===== src/rtl/pulse_barrier_pkg.sv =====
// Shared defaults for the pulse barrier: channel count, credit and round counter widths.
package pulse_barrier_pkg;

  localparam int unsigned DEF_NUM_PULSES = 2;
  localparam int unsigned DEF_CNT_W      = 2;
  localparam int unsigned DEF_ROUND_W    = 16;

endpackage


===== src/rtl/pulse_credit_ctr.sv =====
// One channel's saturating credit counter with sticky overflow; updates one cycle after inc/dec.
// No backpressure: an increment arriving at max is dropped and flagged instead.
module pulse_credit_ctr
  import pulse_barrier_pkg::*;
#(
  parameter int unsigned P_CNT_W = DEF_CNT_W
) (
  input  logic clk,
  input  logic rst,
  input  logic clear_i,
  input  logic inc_i,
  input  logic dec_i,
  output logic nonzero_o,
  output logic overflow_o
);

  localparam logic [P_CNT_W-1:0] CNT_MAX = '1;

  logic [P_CNT_W-1:0] cnt;

  // Simultaneous inc and dec cancel, so a pulse landing at max while firing is not lost.
  always_ff @(posedge clk or posedge rst) begin
    if (rst) begin
      cnt        <= '0;
      overflow_o <= 1'b0;
    end else if (clear_i) begin
      cnt        <= '0;
      overflow_o <= 1'b0;
    end else if (inc_i && !dec_i) begin
      if (cnt == CNT_MAX) begin
        overflow_o <= 1'b1;
      end else begin
        cnt <= cnt + P_CNT_W'(1);
      end
    end else if (dec_i && !inc_i && (cnt != '0)) begin
      cnt <= cnt - P_CNT_W'(1);
    end
  end

  assign nonzero_o = |cnt;

endmodule


===== src/rtl/pulse_barrier.sv =====
// Barrier over per-channel done pulses: pulse_o fires once every enabled channel holds a credit.
// Latency: last pulse in cycle N -> pulse_o in N+2. No backpressure; credits saturate and flag overflow.
module pulse_barrier
  import pulse_barrier_pkg::*;
#(
  parameter int unsigned P_NUM_PULSES = DEF_NUM_PULSES,
  parameter int unsigned P_CNT_W      = DEF_CNT_W,
  parameter int unsigned P_ROUND_W    = DEF_ROUND_W
) (
  input  logic                    clk,
  input  logic                    rst,
  input  logic [P_NUM_PULSES-1:0] enable_mask_i,
  input  logic [P_NUM_PULSES-1:0] pulse_vector_i,
  input  logic                    clear_i,
  output logic                    pulse_o,
  output logic [P_NUM_PULSES-1:0] pending_o,
  output logic [P_NUM_PULSES-1:0] overflow_o,
  output logic [P_ROUND_W-1:0]    round_cnt_o
);

  logic [P_NUM_PULSES-1:0] inc;
  logic [P_NUM_PULSES-1:0] dec;
  logic [P_NUM_PULSES-1:0] nonzero;
  logic                    fire;

  // Masked channels count as satisfied, but an empty mask never fires.
  assign inc  = pulse_vector_i & enable_mask_i;
  assign fire = (|enable_mask_i) && (&(nonzero | ~enable_mask_i));
  assign dec  = enable_mask_i & {P_NUM_PULSES{fire}};

  for (genvar i = 0; i < P_NUM_PULSES; i++) begin : g_ch
    pulse_credit_ctr #(
      .P_CNT_W (P_CNT_W)
    ) u_ctr (
      .clk        (clk),
      .rst        (rst),
      .clear_i    (clear_i),
      .inc_i      (inc[i]),
      .dec_i      (dec[i]),
      .nonzero_o  (nonzero[i]),
      .overflow_o (overflow_o[i])
    );
  end

  assign pending_o = nonzero;

  always_ff @(posedge clk or posedge rst) begin
    if (rst) begin
      pulse_o     <= 1'b0;
      round_cnt_o <= '0;
    end else if (clear_i) begin
      pulse_o     <= 1'b0;
      round_cnt_o <= '0;
    end else begin
      pulse_o <= fire;
      if (fire) begin
        round_cnt_o <= round_cnt_o + P_ROUND_W'(1);
      end
    end
  end

endmodule


===== config.mk =====
export PLATFORM = asap7
export DESIGN_NAME = pulse_barrier
export DESIGN_NICKNAME = d
export VERILOG_FILES = /design/src/rtl/pulse_barrier_pkg.sv /design/src/rtl/pulse_credit_ctr.sv /design/src/rtl/pulse_barrier.sv
export SDC_FILE = /design/constraint.sdc
export NUM_CORES = 1
export LEC_CHECK = 0
export ABC_AREA = 1
export BUFFER_PORTS_ARGS = -buffer_cell BUFx4_ASAP7_75t_R
export CORE_ASPECT_RATIO = 2
export CORE_UTILIZATION = 35
export CORNER = BC
export CTS_CLUSTER_DIAMETER = 50
export CTS_CLUSTER_SIZE = 28
export DETAILED_ROUTE_END_ITERATION = 7
export PLACE_DENSITY_LB_ADDON = 0.12
export RECOVER_POWER = 100
export SETUP_SLACK_MARGIN = 50.0
export SYNTH_ARGS = -nofsm -noshare
export SYNTH_HDL_FRONTEND = slang
export SYNTH_SLANG_ARGS = --single-unit
export TNS_END_PERCENT = 100

===== constraint.sdc =====
# times in ps, capacitances in fF
create_clock -name clk -period 230 [get_ports clk]
set_input_delay 11.5 -clock clk [delete_from_list [all_inputs] [get_ports clk]]
set_output_delay 11.5 -clock clk [all_outputs]
set_load 3 [all_outputs]

==> flow_summary.json, run 1 <==
{
  "final_nets": 259,
  "io_pins": 28,
  "syn_inst": 185,
  "yosys_warnings": 1,
  "synth_top_area_cell": "DFFASRHQNx1",
  "use_m4": 0.00921,
  "cts_tree": "built",
  "dr.pass1.iters": 2,
  "cts_buffers": 3,
  "final_common_cell": "NOR2x1",
  "m4_length_um": 19,
  "synth.avg_cell_area_um2": 0.128,
  "vias": 1629,
  "ys_seq_elements": 23,
  "grt_usage": 0.0576,
  "vdd_drop_max_mv": 4.64,
  "port_buffers": 27,
  "final_cell_area_um2": 31.0,
  "htree_levels": 1,
  "r2r_cells": 7,
  "worstMarginPinSlew_ps": 149,
  "relSlewSlack": 0.535,
  "grt_overflow": 0,
  "status": "finished, final reports clean",
  "cts_sinks": 23,
  "crit_path_start_kind": "register",
  "core_um2": 65.5,
  "drc": 0,
  "via_per_inst": 4.86,
  "grt_max_degree": 24,
  "clk_latency_ps": 41,
  "wl_m3_um": 270,
  "min_path_type": "in -> async",
  "grt_pass1_wl_um": 758,
  "power.total_mw": 0.266,
  "m2_usage": 0.103,
  "floorplan.initialDensity": 0.360,
  "r2r-end": "round_cnt_o[8]",
  "power_density_nw_per_um2": 8590,
  "dpl.hpwl_um": 352,
  "final_cells": 335,
  "synth_top_flop_cell": "DFFASRHQNx1",
  "avgRoutedWirePerCell_um": 1.37,
  "arrival_ps": 211,
  "gp_congestion": 0.505,
  "timing.final.crit_share": 0.799,
  "seq_area_um2": 8.72,
  "p_leak_nw": 14.9,
  "cap_violations": 0,
  "placed_area_um2": 29.1,
  "synth_area_leaders": "DFFASRHQNx1 (37%), NOR2x1 (13%), INVx1 (6.7%)",
  "grt_pass1_vias": 1677,
  "rsz0062_at_grt": "false",
  "fp.dieH_um": 13.6,
  "finalSetupViolations": 0,
  "hold_slack_ps": 9.80,
  "skew_ps": 2.92,
  "clkTransAtPathRegs_ps": 20,
  "chipWidth_um": 7.81,
  "drive_gt1_frac": 0.279,
  "final_cell_mix": "NOR2x1 (37), INVx1 (36), BUFx4 (30)",
  "hold_viol_final": 0,
  "cts_buffer_depth": 2,
  "synth.distinct_cells": 25,
  "rows": 42,
  "r2r-start": "round_cnt_o[1]",
  "areaGrowthSynthToFinish_pct": 31.0,
  "fmax_mhz": 5440,
  "critPathKind": "reg -> reg",
  "use_m3": 0.136,
  "path_max_fanout": 4,
  "netlist.area_leader.share": 0.369,
  "netlist_area_um2": 23.6,
  "grt-busiest-layer": "M3",
  "r2r_setup_slack_ps": 46,
  "postRouteAntennaNets": 0,
  "first_iter_violations": 15,
  "m2_length_um": 147,
  "required_ps": 257,
  "routed_wl_um": 458,
  "seq_area_frac_synth": 0.369,
  "multi_input_area_um2": 12.2,
  "cp-end-kind": "register",
  "num_antenna_cells": 0,
  "clockRootBuffer": "BUFx4",
  "dp.cells": 310,
  "die_area_um2": 106,
  "fillers": 385,
  "period_minus_slack_ps": 184,
  "async_flop_share": 1.00,
  "final_max_slew_viol_count": 0,
  "setup_tns_ps": 0
}
-- critical path: stages, from the launching register on --
cell	delay (ps)
DFFASRHQNx1	47
NOR2x1	20
NAND2x1	18
NOR2x1	17
INVx1	16
NOR2x1	19
XOR2x2	25
NOR2x1	7
-- layout make-up --
class / count / area share
well taps: 84 / 0.0791
repair buffers: 48 / 0.141
inverters: 37 / 0.0532
flip-flops and latches: 23 / 0.282
tie cells: 23 / 0.0325
clock buffers: 4 / 0.0174
multi-input cells: 116 / 0.395
-- per-stage QoR --
step | setup slack, ps | utilization
after global placement | 32.0 | 0.444
after detailed placement | 27.9 | 0.444
final | 46.3 | 0.472
after global routing | 40.5 | 0.472
after CTS | 51.0 | 0.482
after floorplan | 46.6 | -
-- flip-flops by register name (all words and copies together) (netlist names) --
name / count
round_cnt_o: 16
g_ch.u_ctr.cnt: 4
g_ch.u_ctr.overflow_o: 2
pulse_o: 1
-- cell families after synthesis --
kind of cell,Yosys count,synth area share
and+or+nand+nor,81,0.349
other,1,0.00185
xor gates and xnor gates,4,0.0272
AOI/OAI and AO/OA,31,0.154
DFF,23,0.369
buffers and inverters,45,0.0981
-- timing repair --
action,CTS,global route
gates cloned,0,0
setup endpoints to repair,22,1
hold buffers,3,0
pin swaps,4,0
setup buffers,18,0
gates resized for setup,0,1
endpoints found under the hold margin,7,0
-- synthesized netlist by cell type, types with 2 or more instances --
cell,n
OA21x2,3
BUFx2,6
NOR2x1,36
AND2x2,7
AO22x1,3
AOI21x1,6
INVx1,36
NAND2x2,2
AOI211x1,3
NAND3x1,6
NAND2x1,16
NOR3x1,3
XOR2x2,4
NOR2x2,3
AND3x1,5
OAI21x1,11
DFFASRHQNx1,23
AO21x1,5
-- report_power, final --
part           internal (mW)  switching, mW
combinational         0.0259         0.0407
sequential            0.0877        0.00149
clock                 0.0607         0.0494
total                  0.174         0.0916
-- layer usage --
metal / share of wire / up-vias
M6: 0 / 0
M4: 0.041 / 16
M2: 0.32 / 895
M7: 0 / -
M1: - / 671
M3: 0.59 / 47
M5: 0.044 / 0
-- worst max path at each step --
| stage | start | endpoint | slack [ps] | depth (start not counted) |
|---|---|---|---|---|
| 3_3_place_gp | g_ch[0].u_ctr.cnt[0] | round_cnt_o[11] | 32 | 6 |
| 2_1_floorplan | g_ch[0].u_ctr.cnt[1] | round_cnt_o[11] | 47 | 6 |
| 3_5_place_dp | g_ch[0].u_ctr.cnt[0] | round_cnt_o[11] | 28 | 6 |
| 6_report | round_cnt_o[1] | round_cnt_o[8] | 46 | 7 |
| 5_1_grt | round_cnt_o[1] | round_cnt_o[8] | 41 | 7 |
| 4_1_cts | round_cnt_o[1] | round_cnt_o[8] | 51 | 7 |
Power figures use the tool's default switching activity.
==> inputs of run 2 (changes only) <==
==> constraint.sdc (replaced) <==
# times in ps, capacitances in fF
create_clock -name clk -period 155 [get_ports clk]
set_input_delay 7.75 -clock clk [delete_from_list [all_inputs] [get_ports clk]]
set_output_delay 7.75 -clock clk [all_outputs]
set_load 3 [all_outputs]
==> run 2 against run 1 <==
Net effect:
- the run now ends with negative setup slack unresolved
- sequential power increased by 49%
- critical path depth increased by 1
- sequential cell count unchanged
- first-iteration DRC count decreased by 6.7%
- clock power increased by 14%
==> flow_summary.json, run 2 (synthesis gave the netlist of run 1 again) <==
{
  "top_register": "round_cnt_o",
  "crit_path_cell_trace": "NAND2x2 -> NAND2x1 -> AOI21x1 -> BUFx6f -> NAND3x2 -> BUFx3 -> OAI21x1 -> NOR2x2",
  "core_um2": 65.5,
  "cts_tree": "built",
  "relSlewSlack": 0.747,
  "port_buffers": 27,
  "largest_reg_flops": 16,
  "postRouteAntennaNets": 0,
  "status": "finished, violations left",
  "grt_overflow": 0,
  "drc": 0,
  "vdd_drop_max_mv": 6.89,
  "finalSetupViolations": 15,
  "timing.final.crit_share": 1.06,
  "worst_path_max_delay_cell": "DFFASRHQNx1",
  "cts_sinks": 23,
  "vias": 1823,
  "dpl.hpwl_um": 383,
  "hold_viol_final": 0,
  "path_max_fanout": 7,
  "cp-end-kind": "register",
  "fp.dieH_um": 13.6,
  "arrival_ps": 192,
  "htree_levels": 1,
  "path_delay_family": "flip-flops",
  "via_per_inst": 4.76,
  "routed_wl_um": 492,
  "num_antenna_cells": 0,
  "io_pins": 28,
  "floorplan.initialDensity": 0.360,
  "setup_slack_ps": -8.96,
  "cts_buffer_depth": 2,
  "clockRootBuffer": "BUFx4",
  "final_max_slew_viol_count": 0,
  "gp_congestion": 0.508,
  "fmax_mhz": 6100,
  "clk_latency_ps": 40,
  "fillers": 388,
  "cap_violations": 0,
  "clkTransAtPathRegs_ps": 19,
  "final_cell_mix": "BUFx3 (45), NOR2x1 (35), INVx1 (24)",
  "cp_num_buf_inv": 2,
  "areaGrowthSynthToFinish_pct": 57.9,
  "cts_buffers": 3,
  "grt_max_degree": 24,
  "final_cells": 383,
  "final_common_cell": "BUFx3",
  "grt_pass1_vias": 1887,
  "grt_pass1_wl_um": 833,
  "crit_path_start_kind": "register",
  "die_area_um2": 106,
  "final_nets": 307,
  "drive_gt1_frac": 0.478,
  "skew_ps": 2.02,
  "hold_slack_ps": 9.38,
  "rows": 42,
  "violations": "negative setup slack",
  "slowest_delay_ps": 57,
  "dr.pass1.iters": 2,
  "top_regs": "round_cnt_o x16, g_ch.u_ctr.cnt x4, g_ch.u_ctr.overflow_o x2",
  "power.total_mw": 0.392,
  "required_ps": 183,
  "avgRoutedWirePerCell_um": 1.28,
  "chipWidth_um": 7.81,
  "min_path_type": "in -> async",
  "p_leak_nw": 24.0,
  "period_minus_slack_ps": 164,
  "rsz0062_at_grt": "true",
  "first_iter_violations": 14,
  "power_density_nw_per_um2": 10500,
  "dp.cells": 348,
  "critPathKind": "reg -> reg",
  "worstMarginPinSlew_ps": 80.9,
  "grt_usage": 0.0628
}
run 2: repair_timing:
action | 4_1_cts | 5_1_grt
hold buffers | 4 | 0
setup buffers | 24 | 3
gates cloned | 0 | 0
pin swaps | 26 | 17
endpoints found under the hold margin | 30 | 0
endpoints found under the setup margin | 44 | 44
resized for setup | 59 | 8
run 2: per-layer routing:
layer	track usage	wire [um]	part of all wire	vias to the layer above
M7	0	0	0	-
M6	0	0	0	0
M5	0.0264	18	0.037	0
M4	0.0140	20	0.041	17
M3	0.151	293	0.60	44
M2	0.109	159	0.32	999
M1	-	-	-	763
run 2: where the power goes:
group          internal [mW]  leakage, nW  switching, mW
Combinational         0.0622         21.4         0.0716
Clock                 0.0550        0.272         0.0698
Sequential             0.130         2.31        0.00323
Total                  0.247         24.0          0.145
run 2: path summary, 6_finish.rpt:
kind / from / to / slack (ps) / cells past startpoint
worst max register to register: g_ch[1].u_ctr.cnt[1] / round_cnt_o[11] / -9 / 8
max in group asynchronous: rst / pulse_o / 126 / 4
worst max-delay path: g_ch[1].u_ctr.cnt[1] / round_cnt_o[11] / -9 / 8
worst min-delay path: rst / round_cnt_o[9] / 9 / 4
worst min register to register: g_ch[1].u_ctr.overflow_o / g_ch[1].u_ctr.overflow_o / 50 / 2
min in group clk: pulse_vector_i[0] / g_ch[0].u_ctr.cnt[0] / 11 / 5
run 2: stage by stage:
stage / area, um2 / util / setup WS (ps) / setup TNS (ps)
2_1_floorplan: 24.6 / - / -27.6 / -348
3_3_place_gp: 32.7 / 0.500 / -7.97 / -69.9
3_5_place_dp: 32.7 / 0.500 / -9.74 / -83.8
4_1_cts: 37.2 / 0.568 / -8.85 / -75.2
5_1_grt: 37.3 / 0.569 / -14.0 / -176
6_report: 37.3 / 0.569 / -8.96 / -83.4
run 2: worst reg2reg max path: cells and delay by family, from the launching register on:
kind / cells / stage delay, ps
buffers and inverters: 2 / 33
AND/OR/NAND/NOR: 4 / 43
AO/OA/AOI/OAI: 2 / 19
flip-flops: 1 / 57
run 2: layout make-up:
class / instances / area, um2 / area share
timing repair buffer: 96 / 9.65 / 0.259
clock buffer: 4 / 0.379 / 0.0102
sequential: 23 / 8.72 / 0.234
tap: 84 / 2.45 / 0.0657
inverter: 37 / 1.90 / 0.0508
tie: 23 / 1.01 / 0.0270
multi-input combinational: 116 / 13.2 / 0.354
==> inputs of run 3 (changes only) <==
==> constraint.sdc (replaced) <==
# times in ps, capacitances in fF
create_clock -name clk -period 175 [get_ports clk]
set_input_delay 8.75 -clock clk [delete_from_list [all_inputs] [get_ports clk]]
set_output_delay 8.75 -clock clk [all_outputs]
set_load 3 [all_outputs]
==> run 3 against run 2 <==
Net effect:
- the flow now finishes without violations
- final cell count fell by 3.7%
- critical path depth fell by 1
- clock power fell by 10%
- sequential share of layout area rose by 1.1 points
- clock-buffer cell count did not move
- fmax fell by 3.1%
- hold slack got worse by 1.2 ps
- sequential cell count did not move
- clock skew rose by 0.16 ps
- total power fell by 13%
- die area did not move
- wire length fell by 2.6%
- highest routed layer unchanged
==> flow_summary.json, run 3 (synthesis gave the netlist of run 1 again) <==
{
  "core_um2": 65.5,
  "vias": 1761,
  "top_regs": "round_cnt_o x16, g_ch.u_ctr.cnt x4, g_ch.u_ctr.overflow_o x2",
  "fp.dieH_um": 13.6,
  "status": "finished, final reports clean",
  "combPwrFrac": 0.318,
  "final_common_cell": "BUFx3",
  "min_path_cells": 5,
  "skew_ps": 2.17,
  "timing.final.crit_share": 0.967,
  "pwr-share-seq": 0.352,
  "port_buffers": 27,
  "die_area_um2": 106,
  "cts_buffers": 3,
  "clkTransAtPathRegs_ps": 19,
  "top_register": "round_cnt_o",
  "place_ws_ps": -4.88,
  "fmax_mhz": 5910,
  "r2r_setup_slack_ps": 6,
  "fillers": 418,
  "via_per_inst": 4.77,
  "cts_tree": "built",
  "routed_wl_um": 479,
  "io_pins": 28,
  "vdd_drop_max_mv": 6.83,
  "cap_violations": 0,
  "final_cells": 369,
  "rows": 42,
  "postRouteAntennaNets": 0,
  "drive_gt1_frac": 0.432,
  "chipWidth_um": 7.81,
  "rsz0062_at_grt": "true",
  "arrival_ps": 197,
  "clockRootBuffer": "BUFx4",
  "crit_path_start_kind": "register",
  "p_sw_mw": 0.127,
  "critPathKind": "reg -> reg",
  "p_int_mw": 0.213,
  "gp_congestion": 0.509,
  "p_leak_nw": 21.0,
  "p_clk_frac": 0.330,
  "areaGrowthSynthToFinish_pct": 50.7,
  "cts_sinks": 23,
  "hold_viol_final": 0,
  "final_nets": 293,
  "dp.cells": 328,
  "finalSetupViolations": 0,
  "grt_overflow": 0,
  "grt_max_degree": 14,
  "swShare": 0.375,
  "hold_start": "enable_mask_i[1]",
  "setup_slack_ps": 5.76,
  "r2r-end": "round_cnt_o[3]",
  "period_minus_slack_ps": 169,
  "htree_levels": 1,
  "avgRoutedWirePerCell_um": 1.30,
  "grt_usage": 0.0607,
  "power_density_nw_per_um2": 9550,
  "final_max_slew_viol_count": 0,
  "grt_pass1_wl_um": 805,
  "floorplan.initialDensity": 0.360,
  "r2r-start": "g_ch[0].u_ctr.cnt[0]",
  "relSlewSlack": 0.776,
  "largest_reg_flops": 16,
  "min_path_type": "in -> reg",
  "first_iter_violations": 13,
  "cts_buffer_depth": 2,
  "path_max_fanout": 8,
  "drc": 0,
  "dpl.hpwl_um": 380,
  "num_antenna_cells": 0,
  "clk_latency_ps": 40,
  "min_to": "g_ch[0].u_ctr.cnt[0]",
  "dr.pass1.iters": 2,
  "required_ps": 203,
  "worstMarginPinSlew_ps": 71.8,
  "r2r_cells": 7,
  "grt_pass1_vias": 1782,
  "final_cell_mix": "BUFx3 (37), NOR2x1 (35), INVx1 (29)",
  "cp-end-kind": "register"
}
run 3: cell count changes in the layout (fill, tap and decap cells not counted), sizes merged:
cell	previous run	this run
BUF	100	86
run 3: critical path: stages (launching register included):
cell and delay, ps:
DFFASRHQNx1 60, NAND2x2 10, NOR2x1 10, AOI21x1 9
BUFx6f 19, BUFx6f 16, NOR2x1 10, AO22x1 19
run 3: metal layers:
metal  GRT usage  routed length [um]
M7             0                   0
M6             0                   0
M5        0.0272                  22
M4        0.0136                  20
M3         0.143                 278
M2         0.107                 157
run 3: final cells by class:
type                       instances  area (um2)  area share
timing repair buffer              82        7.84       0.220
multi-input combinational        116        13.4       0.377
sequential                        23        8.72       0.245
clock buffer                       4       0.379      0.0106
tie                               23        1.01      0.0283
tap                               84        2.45      0.0688
inverter                          37        1.78      0.0500
run 3: worst max path at each step:
stage | cells after the start | slack [ps] | from | endpoint
after floorplan | 6 | -8 | g_ch[0].u_ctr.cnt[1] | round_cnt_o[11]
after global placement | 6 | -3 | g_ch[0].u_ctr.cnt[0] | round_cnt_o[11]
after detailed placement | 6 | -5 | g_ch[0].u_ctr.cnt[0] | round_cnt_o[11]
after CTS | 6 | 6 | g_ch[0].u_ctr.cnt[0] | round_cnt_o[8]
after global routing | 7 | 2 | g_ch[0].u_ctr.cnt[0] | round_cnt_o[3]
final | 7 | 6 | g_ch[0].u_ctr.cnt[0] | round_cnt_o[3]
run 3: through the flow:
step	total power, mW	instance area, um2	hold slack [ps]	setup TNS [ps]	util
finish	0.340	35.6	8.22	0	0.543
global route	0.354	35.6	8.77	0	0.543
CTS	0.340	34.6	8.11	0	0.528
detailed placement	0.212	30.7	29.8	-11.1	0.469
global placement	0.212	30.7	30.0	-3.11	0.469
floorplan	0.185	24.6	26.5	-13.0	-
run 3: repair_timing:
action,4_1_cts,5_1_grt
hold buffers,5,0
endpoints found under the setup margin,41,43
gates resized for setup,35,15
pin swaps,8,21
hold endpoints to repair,17,0
setup buffers,25,7
run 3: power by group through the flow:
stage	registers, mW	logic, mW	clock network [mW]
after floorplan	0.123	0.0623	0
after CTS	0.120	0.105	0.115
after detailed placement	0.124	0.0877	0
final	0.120	0.108	0.112
after global placement	0.124	0.0877	0
after global routing	0.120	0.113	0.121
